## config.mk

```make
export PLATFORM = asap7
export DESIGN_NAME = serial_add_sub_flat
export DESIGN_NICKNAME = d
export VERILOG_FILES = /design/src/rtl/serial_add_sub_if.sv /design/src/rtl/serial_add_sub.sv /design/src/flat_wrapper.sv
export SDC_FILE = /design/constraint.sdc
export NUM_CORES = 1
export LEC_CHECK = 0
export ABC_CLOCK_PERIOD_IN_PS = 540
export BUFFER_PORTS_ARGS = -buffer_cell BUFx4_ASAP7_75t_R
export CORE_UTILIZATION = 25
export CORNER = WC
export CTS_CLUSTER_SIZE = 16
export DETAILED_ROUTE_END_ITERATION = 6
export GPL_TIMING_DRIVEN = 1
export SYNTH_ARGS = -nofsm -noshare
export SYNTH_HDL_FRONTEND = slang
export SYNTH_SLANG_ARGS = --single-unit
```

## constraint.sdc

```tcl
# times in ps, capacitances in fF
create_clock -name clk -period 540 [get_ports clk]
set_input_delay 27 -clock clk [delete_from_list [all_inputs] [get_ports clk]]
set_output_delay 27 -clock clk [all_outputs]
set_load 2 [all_outputs]
```

## src/rtl/serial_add_sub_if.sv

```systemverilog
// Bundle of the serial adder/subtractor request and result signals.
//
// Handshake: the master raises start together with a, b and sub; the block
// accepts them only on a rising edge where it is IDLE (busy low). Requests
// presented while busy are ignored and not queued. Completion is signalled by
// a one-cycle done pulse; sum, carryout and overflow are valid from that edge
// and are held until the next accepted operation completes.
interface serial_add_sub_if #(
  parameter int WIDTH = 8
);
  logic             start;
  logic             sub;
  logic [WIDTH-1:0] a;
  logic [WIDTH-1:0] b;
  logic             busy;
  logic             done;
  logic [WIDTH-1:0] sum;
  logic             carryout;
  logic             overflow;
  logic [1:0]       state_dbg;

  modport master (
    output start, sub, a, b,
    input  busy, done, sum, carryout, overflow, state_dbg
  );

  modport slave (
    input  start, sub, a, b,
    output busy, done, sum, carryout, overflow, state_dbg
  );
endinterface

```

## src/rtl/serial_add_sub.sv

```systemverilog
// Bit-serial adder/subtractor: one full-adder stage, operands consumed LSB
// first, WIDTH cycles from accept to done.
// Optional feature macro: SERIAL_ADD_SUB_OVERFLOW_EN enables signed overflow
// detection; without it overflow is tied to 0.
module serial_add_sub #(
  parameter int WIDTH = 8
) (
  input  logic             clk,
  input  logic             reset_n,
  serial_add_sub_if.slave  bus
);

  localparam int CW = $clog2(WIDTH);

  typedef enum logic [1:0] {
    S_IDLE = 2'd0,
    S_RUN  = 2'd1,
    S_DONE = 2'd2
  } state_e;

  state_e           state_q, state_d;
  logic [CW-1:0]    cnt_q, cnt_d;
  logic             carry_q, carry_d;
  logic             sub_q, sub_d;
  logic [WIDTH-1:0] a_q, a_d;
  logic [WIDTH-1:0] b_q, b_d;
  // Partial result: bits already computed, MSB-aligned; the final bit is
  // concatenated on top at the last step so this needs only WIDTH-1 bits.
  logic [WIDTH-2:0] res_q, res_d;
  logic [WIDTH-1:0] sum_q, sum_d;
  logic             cout_q, cout_d;

  // Single full-adder stage operating on the current LSBs.
  logic b_bit;
  logic sum_bit;
  logic carry_next;
  logic last_step;

  assign b_bit      = b_q[0] ^ sub_q;
  assign sum_bit    = a_q[0] ^ b_bit ^ carry_q;
  assign carry_next = (a_q[0] & b_bit) | (a_q[0] & carry_q) | (b_bit & carry_q);
  assign last_step  = (cnt_q == CW'(WIDTH - 1));

  // Next-state and datapath control for the IDLE/RUN/DONE sequence.
  always_comb begin
    state_d = state_q;
    cnt_d   = cnt_q;
    carry_d = carry_q;
    sub_d   = sub_q;
    a_d     = a_q;
    b_d     = b_q;
    res_d   = res_q;
    sum_d   = sum_q;
    cout_d  = cout_q;
    case (state_q)
      S_IDLE: begin
        if (bus.start) begin
          state_d = S_RUN;
          a_d     = bus.a;
          b_d     = bus.b;
          sub_d   = bus.sub;
          cnt_d   = '0;
          // Carry-in of 1 completes the two's-complement negation of b.
          carry_d = bus.sub;
        end
      end
      S_RUN: begin
        a_d     = a_q >> 1;
        b_d     = b_q >> 1;
        carry_d = carry_next;
        res_d   = (WIDTH-1)'({sum_bit, res_q} >> 1);
        cnt_d   = cnt_q + CW'(1);
        if (last_step) begin
          state_d = S_DONE;
          sum_d   = {sum_bit, res_q};
          cout_d  = carry_next;
        end
      end
      S_DONE: begin
        state_d = S_IDLE;
      end
      default: begin
        state_d = S_IDLE;
      end
    endcase
  end

  // State, operand and result registers with synchronous active-low reset.
  always_ff @(posedge clk) begin
    if (!reset_n) begin
      state_q <= S_IDLE;
      cnt_q   <= '0;
      carry_q <= 1'b0;
      sub_q   <= 1'b0;
      a_q     <= '0;
      b_q     <= '0;
      res_q   <= '0;
      sum_q   <= '0;
      cout_q  <= 1'b0;
    end else begin
      state_q <= state_d;
      cnt_q   <= cnt_d;
      carry_q <= carry_d;
      sub_q   <= sub_d;
      a_q     <= a_d;
      b_q     <= b_d;
      res_q   <= res_d;
      sum_q   <= sum_d;
      cout_q  <= cout_d;
    end
  end

`ifdef SERIAL_ADD_SUB_OVERFLOW_EN
  logic ovf_q, ovf_d;

  // At the last step carry_q is the carry into the MSB stage and carry_next
  // the carry out of it; they differ exactly on signed overflow.
  always_comb begin
    ovf_d = ovf_q;
    if (state_q == S_RUN && last_step) begin
      ovf_d = carry_q ^ carry_next;
    end
  end

  // Overflow flag register, updated only at the done edge.
  always_ff @(posedge clk) begin
    if (!reset_n) begin
      ovf_q <= 1'b0;
    end else begin
      ovf_q <= ovf_d;
    end
  end

  assign bus.overflow = ovf_q;
`else
  assign bus.overflow = 1'b0;
`endif

  assign bus.busy      = (state_q != S_IDLE);
  assign bus.done      = (state_q == S_DONE);
  assign bus.sum       = sum_q;
  assign bus.carryout  = cout_q;
  assign bus.state_dbg = state_q;

endmodule
```

## src/flat_wrapper.sv

```systemverilog
// flat-port wrapper written by rule: the top's interface ports become plain ports
module serial_add_sub_flat 
#(
  parameter int WIDTH = 8
)
  (clk, reset_n, bus_start, bus_sub, bus_a, bus_b, bus_busy, bus_done, bus_sum, bus_carryout, bus_overflow, bus_state_dbg);
  serial_add_sub_if #(.WIDTH(WIDTH)) bus_i ();
  input  logic clk;
  input  logic reset_n;
  input wire logic [$bits(bus_i.start)-1:0] bus_start;
  input wire logic [$bits(bus_i.sub)-1:0] bus_sub;
  input wire logic [$bits(bus_i.a)-1:0] bus_a;
  input wire logic [$bits(bus_i.b)-1:0] bus_b;
  output wire logic [$bits(bus_i.busy)-1:0] bus_busy;
  output wire logic [$bits(bus_i.done)-1:0] bus_done;
  output wire logic [$bits(bus_i.sum)-1:0] bus_sum;
  output wire logic [$bits(bus_i.carryout)-1:0] bus_carryout;
  output wire logic [$bits(bus_i.overflow)-1:0] bus_overflow;
  output wire logic [$bits(bus_i.state_dbg)-1:0] bus_state_dbg;
  assign bus_i.start = bus_start;
  assign bus_i.sub = bus_sub;
  assign bus_i.a = bus_a;
  assign bus_i.b = bus_b;
  assign bus_busy = bus_i.busy;
  assign bus_done = bus_i.done;
  assign bus_sum = bus_i.sum;
  assign bus_carryout = bus_i.carryout;
  assign bus_overflow = bus_i.overflow;
  assign bus_state_dbg = bus_i.state_dbg;
  serial_add_sub #(.WIDTH(WIDTH)) u_core (.clk(clk), .reset_n(reset_n), .bus(bus_i));
endmodule
```

==> out/qor.yml, run 1 <==
power:
  total_power_mw: 0.1368
  p_leak_nw: 383.9
  power_per_cell_area_nw_per_um2: 4239
  vdd_ir_drop_max_mv: 0.9940
final_layout:
  layout-drive-gt1-share_pct: 45.65
  n_antenna_cell: 0
  final_nets: 250
  area_delta_synth_final_pct: 15.25
  design_area_um2: 32.28
  final_cell_mix: "DFFHQNx1 (39), BUFx4 (32), NAND2x1 (25)"
  fillers: 497
  final_common_cell: "DFFHQNx1"
  post-route-util_pct: 29.88
logic_synthesis:
  synth_area_um2: 28.01
  yosysTopAreaCellShare_pct: 40.60
  ys_top_cells_by_area: "DFFHQNx1 (41%), AOI221x1 (10%), NAND2x1 (7.8%)"
  synth_comb_area_leader: "compound AO/OA/AOI/OAI gates"
  ys_ff_latch: 39
  yosys.area_share.simple_pct: 13.85
  synth_xor_area_share_pct: 0.5726
  synth_flop_cell: "DFFHQNx1"
  ys_warn_count: 1
  syn_avg_cell_area_um2: 0.1373
  synthAdderAreaFrac_pct: 0.7288
  async_flop_share_pct: 0
  synth-compound-area-share_pct: 28.27
  syn_inst: 204
  synthDistinctLibCells: 24
  seq_area_frac_synth_pct: 40.60
  synth_nets: 225
  yosys.area.top_type: "DFFHQNx1"
floorplan:
  start_util_pct: 25.92
  fp.dieArea_um2: 158.4
  core_um2: 108.0
  rows: 38
  die_x_um: 12.58
  chipHeight_um: 12.58
  io_pins: 34
setup_path:
  required_ps: 592
  cpPeakStageDelay_ps: 124
  end_kind: "flip-flop"
  crit_path_start_kind: "flip-flop"
  path_class: "reg2reg"
  worst_path_max_delay_cell: "DFFHQNx1"
  crit_arrival_ps: 502
  crit_family: "buffers and inverters"
  path_max_fanout: 32
  crit_chain: "INVx2 > NAND2x2 > BUFx2 > NAND2x1 > AOI221x1"
  path_buf_inv: 2
clocking:
  postCtsSetupBuffers: 0
  cts_root_buffer: "BUFx2"
  htreeDepth: 2
  cts.sinks: 39
  clock_latency_ps: 81
  clock_tree.buffer_depth: 2
  clk_pin_slew_ps: 59
  cts_buffers: 5
  cts_tree: "built"
detailed_routing:
  wl_m2_um: 209
  vias: 1697
  route.detailed.drc: 0
  first_iter_violations: 34
  wl_per_cell_um: 1.474
  m3WireLength_um: 192
  vias_per_cell: 5.546
  dr.pass1.iters: 4
  routed_wl_um: 451
  detail-route-antenna-nets: 0
  dr_wl_m4_um: 35
timing:
  relSlewSlack_pct: 28.58
  slew_viol_final: 0
  worst_slew_pin_slew_ps: 228.6
  period_share_pct: 83.35
  setup_viol: 0
  final.setup_skew_ps: 8.397
  setup_tns_ps: 0
  clock.fmax_mhz: 2222
  hold_viol: 0
  layout_setup_ws_ps: 89.89
  min_period_ps: 450.1
  rsz0062_at_grt: "no"
outcome:
  status: "complete, no violations"
placed_design:
  dp_hpwl_um: 319.6
  place.port_buffers: 32
  place.gp.congestion: 0.5113
  dp_slack_ps: 105.1
  dpl_cell_area_um2: 30.36
grt:
  grt_pass1_wl_um: 739
  grt_use_total_pct: 3.502
  gr-total-overflow: 0
  grt_max_degree: 33
  grt_pass1_vias: 1571
worst_hold_path:
  hold_class: "in2reg"
run:
  cap_violations: 0
final timing paths:
path	from	to	cells after the start	slack (ps)
worst max-delay path	u_core.bus.state_dbg[0]	u_core.a_q[0]	5	90
worst min-delay path	bus_a[7]	u_core.a_q[7]	3	11
worst max register to register	u_core.bus.state_dbg[0]	u_core.a_q[0]	5	90
worst min register to register	u_core.b_q[4]	u_core.b_q[4]	1	88
where the power goes:
group | leakage, nW | switching (mW) | internal, mW
combinational | 266 | 0.0109 | 0.0125
clock | 11.9 | 0.0224 | 0.0168
sequential | 106 | 0.00236 | 0.0716
total | 384 | 0.0356 | 0.101
registers in the layout (all words and copies together), names as in the netlist:
signal and flops:
u_core.a_q 8, u_core.b_q 8, u_core.bus.sum 8, u_core.res_q 7
u_core.cnt_q 3, u_core.bus.state_dbg 2, u_core.bus.carryout 1, u_core.carry_q 1
u_core.sub_q 1
cell families after synthesis:
kind of cell	count (synthesis)
AOI/OAI and AO/OA	62
xor gates and xnor gates	1
adders and majority gates	1
buffers and inverters	57
DFF	39
other	1
and+or+nand+nor	43
area by class of cell:
cell class,count,area (µm²),area share [%]
inverter,24,1.079,3.342
tap,76,2.216,6.865
sequential,39,11.37,35.23
clock inverter,1,0.07290,0.2258
tie,1,0.04374,0.1355
multi-input combinational,107,12.16,37.67
clock buffer,7,0.6853,2.123
timing repair buffer,51,4.651,14.41
metrics by stage:
step | std cells | hold WS [ps]
global route | 306 | 6.286
detailed placement | 282 | 88.70
CTS | 304 | 0.6872
global placement | 282 | 88.16
floorplan | 204 | 47.93
finish | 306 | 11.07
worst reg2reg max path: stages, from the launching register on:
cell and delay (ps):
DFFHQNx1 124, INVx2 55, NAND2x2 112, BUFx2 88
NAND2x1 21, AOI221x1 24
cells in the mapped netlist, types with 3 or more instances:
master	count
NAND2x1	25
BUFx3	4
OR2x2	3
AND4x1	3
INVx1	22
BUFx2	16
DFFHQNx1	39
AOI221x1	14
AND3x1	3
NOR2x1	4
AO21x1	9
OA21x2	19
BUFx6f	11
OA211x2	18
layer usage:
metal	part of all wire, %	track usage, %
M7	0	0
M6	0	0
M5	3.1	1.094
M4	7.8	1.578
M3	43	6.006
M2	46	8.602
timing repair:
action                    in CTS  in global routing
gates resized for setup        0                  0
hold endpoints to repair      14                  3
hold buffers                  14                  2
Power figures use the tool's default switching activity.
==> run 2: changes to the inputs <==
ABC_CLOCK_PERIOD_IN_PS = 423   (was 540)
clock period = 423 ps   (was 540 ps; I/O delays follow)
==> out/qor.yml, run 2 (synthesis gave the netlist of run 1 again) <==
detailed_routing:
  wl_per_cell_um: 1.458  # was 1.474 µm
  wl_m2_um: 203  # was 209 µm
  vias: 1717  # was 1,697
  routed_wl_um: 452  # was 451 µm
  dr_wl_m4_um: 31  # was 35 µm
  dr.pass1.iters: 4  # unchanged
  vias_per_cell: 5.539  # was 5.546
  detail-route-antenna-nets: 0  # unchanged
  route.detailed.drc: 0  # unchanged
  first_iter_violations: 49  # was 34
  m3WireLength_um: 204  # was 192 µm
timing:
  clock.fmax_mhz: 2728  # was 2222 MHz
  final.setup_skew_ps: 8.972  # was 8.397 ps
  worst_slew_pin_slew_ps: 222.7  # was 228.6 ps
  setup_tns_ps: 0  # unchanged
  slew_viol_final: 0  # unchanged
  min_period_ps: 366.6  # was 450.1 ps
  rsz0062_at_grt: "no"  # unchanged
  hold_viol: 0  # unchanged
  setup_viol: 0  # unchanged
  period_share_pct: 86.66  # was 83.35%
  relSlewSlack_pct: 30.42  # was 28.58%
setup_path:
  reg2reg_depth: 4  # was 5
  required_ps: 479  # was 592 ps
  crit-reg2reg-capture: "u_core.bus.sum[5]"  # was u_core.a_q[0]
  end_kind: "flip-flop"  # unchanged
  crit_arrival_ps: 422  # was 502 ps
  crit_path_start_kind: "flip-flop"  # unchanged
  r2r-start: "u_core.bus.state_dbg[1]"  # was u_core.bus.state_dbg[0]
  r2r_setup_slack_ps: 56  # was 90 ps
  path_max_fanout: 20  # was 32
  path_class: "reg2reg"  # unchanged
clocking:
  post_cts_resized: 0  # unchanged
  cts.sinks: 39  # unchanged
  clk_pin_slew_ps: 58  # was 59 ps
  postCtsSetupBuffers: 0  # unchanged
  clock_tree.buffer_depth: 2  # unchanged
  clock_latency_ps: 79  # was 81 ps
  cts_buffers: 5  # unchanged
  htreeDepth: 2  # unchanged
  cts_root_buffer: "BUFx2"  # unchanged
  cts_tree: "built"  # unchanged
worst_hold_path:
  min-delay-start: "bus_a[7]"  # unchanged
  min_to: "u_core.a_q[7]"  # unchanged
  whs_path_depth: 3  # unchanged
  hold_class: "in2reg"  # unchanged
power:
  vdd_ir_drop_max_mv: 1.453  # was 0.9940 mV
  p_leak_nw: 391.6  # was 383.9 nW
  power_per_cell_area_nw_per_um2: 5342  # was 4239 nW/µm²
final_layout:
  fillers: 522  # was 497
  layout-drive-gt1-share_pct: 46.58  # was 45.65%
  multi_input_area_um2: 12.16  # unchanged
  n_antenna_cell: 0  # unchanged
  area_delta_synth_final_pct: 16.81  # was 15.25%
  final_common_cell: "DFFHQNx1"  # unchanged
  final_nets: 254  # was 250
  final_cells: 310  # was 306
  final_cell_mix: "DFFHQNx1 (39), BUFx4 (32), BUFx2 (26)"  # was DFFHQNx1 (39), BUFx4 (32), NAND2x1 (25)
  seq_area_um2: 11.37  # unchanged
grt:
  grt_use_total_pct: 3.507  # was 3.502%
  grt_pass1_vias: 1610  # was 1,571
  grt_max_degree: 26  # was 33
  gr-total-overflow: 0  # unchanged
  grt_pass1_wl_um: 747  # was 739 µm
floorplan:
  fp.dieArea_um2: 158.4  # unchanged
  chipHeight_um: 12.58  # unchanged
  start_util_pct: 25.92  # unchanged
  io_pins: 34  # unchanged
  die_x_um: 12.58  # unchanged
  rows: 38  # unchanged
  core_um2: 108.0  # unchanged
run:
  cap_violations: 0  # unchanged
placed_design:
  place.gp.congestion: 0.5245  # was 0.5113
  dp.cells: 286  # was 282
  place.port_buffers: 32  # unchanged
  dp_hpwl_um: 320.4  # was 319.6 µm
outcome:
  status: "complete, no violations"  # unchanged
-- run 2: cell count changes in the layout (fill, tap and decap cells not counted) --
cell,delta
BUFx2,+2
BUFx6f,+2
-- run 2: area by class of cell --
class,instances,share of cell area (%)
inverter,24,3.298
sequential,39,34.76
tie,1,0.1337
clock buffer,7,2.094
multi-input combinational,107,37.17
clock inverter,1,0.2228
timing repair buffer,55,15.55
tap,76,6.774
-- run 2: worst max-delay path, stage by stage, from the launching register on --
cell,delay [ps]
DFFHQNx1,141
INVx2,36
OR2x2,84
NAND2x1,31
OA211x2,43
-- run 2: layer usage --
| metal | part of all wire [%] | GRT usage [%] |
|---|---|---|
| M3 | 45 | 6.081 |
| M4 | 6.9 | 1.726 |
| M6 | 0 | 0 |
| M2 | 45 | 8.503 |
| M7 | 0 | 0 |
| M5 | 2.7 | 0.9924 |
-- run 2: worst max-delay path by stage --
stage               depth (start not counted)               startpoint                   to  slack [ps]
floorplan                                   6  u_core.bus.state_dbg[0]    u_core.bus.sum[4]          68
global placement                            4          u_core.cnt_q[0]    u_core.bus.sum[0]          69
detailed placement                          4          u_core.cnt_q[0]    u_core.bus.sum[1]          70
CTS                                         4  u_core.bus.state_dbg[1]  u_core.bus.carryout          60
global route                                4  u_core.bus.state_dbg[1]    u_core.bus.sum[7]          43
finish                                      4  u_core.bus.state_dbg[1]    u_core.bus.sum[5]          56
-- run 2: report_power, final --
group	switching [mW]	internal (mW)	total, mW
Clock	0.0278	0.0214	0.0491
Combinational	0.0144	0.0167	0.0313
Sequential	0.00289	0.0914	0.0944
Total	0.0450	0.129	0.175
-- run 2: metrics by stage --
stage	setup slack, ps	cell area [µm²]	utilization, %	hold WS (ps)	total power, mW
2_1_floorplan	68.35	28.01	-	42.08	0.1218
3_3_place_gp	69.49	30.79	28.50	82.35	0.1272
3_5_place_dp	69.70	30.79	28.50	82.30	0.1273
4_1_cts	60.20	32.72	30.28	6.524	0.1759
5_1_grt	42.79	32.72	30.28	3.925	0.1801
6_report	56.44	32.72	30.28	8.538	0.1748
-- run 2: repair_timing --
| item | in CTS | in global routing |
|---|---|---|
| hold buffers | 16 | 0 |
| endpoints found under the hold margin | 18 | 0 |
| endpoints found under the setup margin | 0 | 0 |
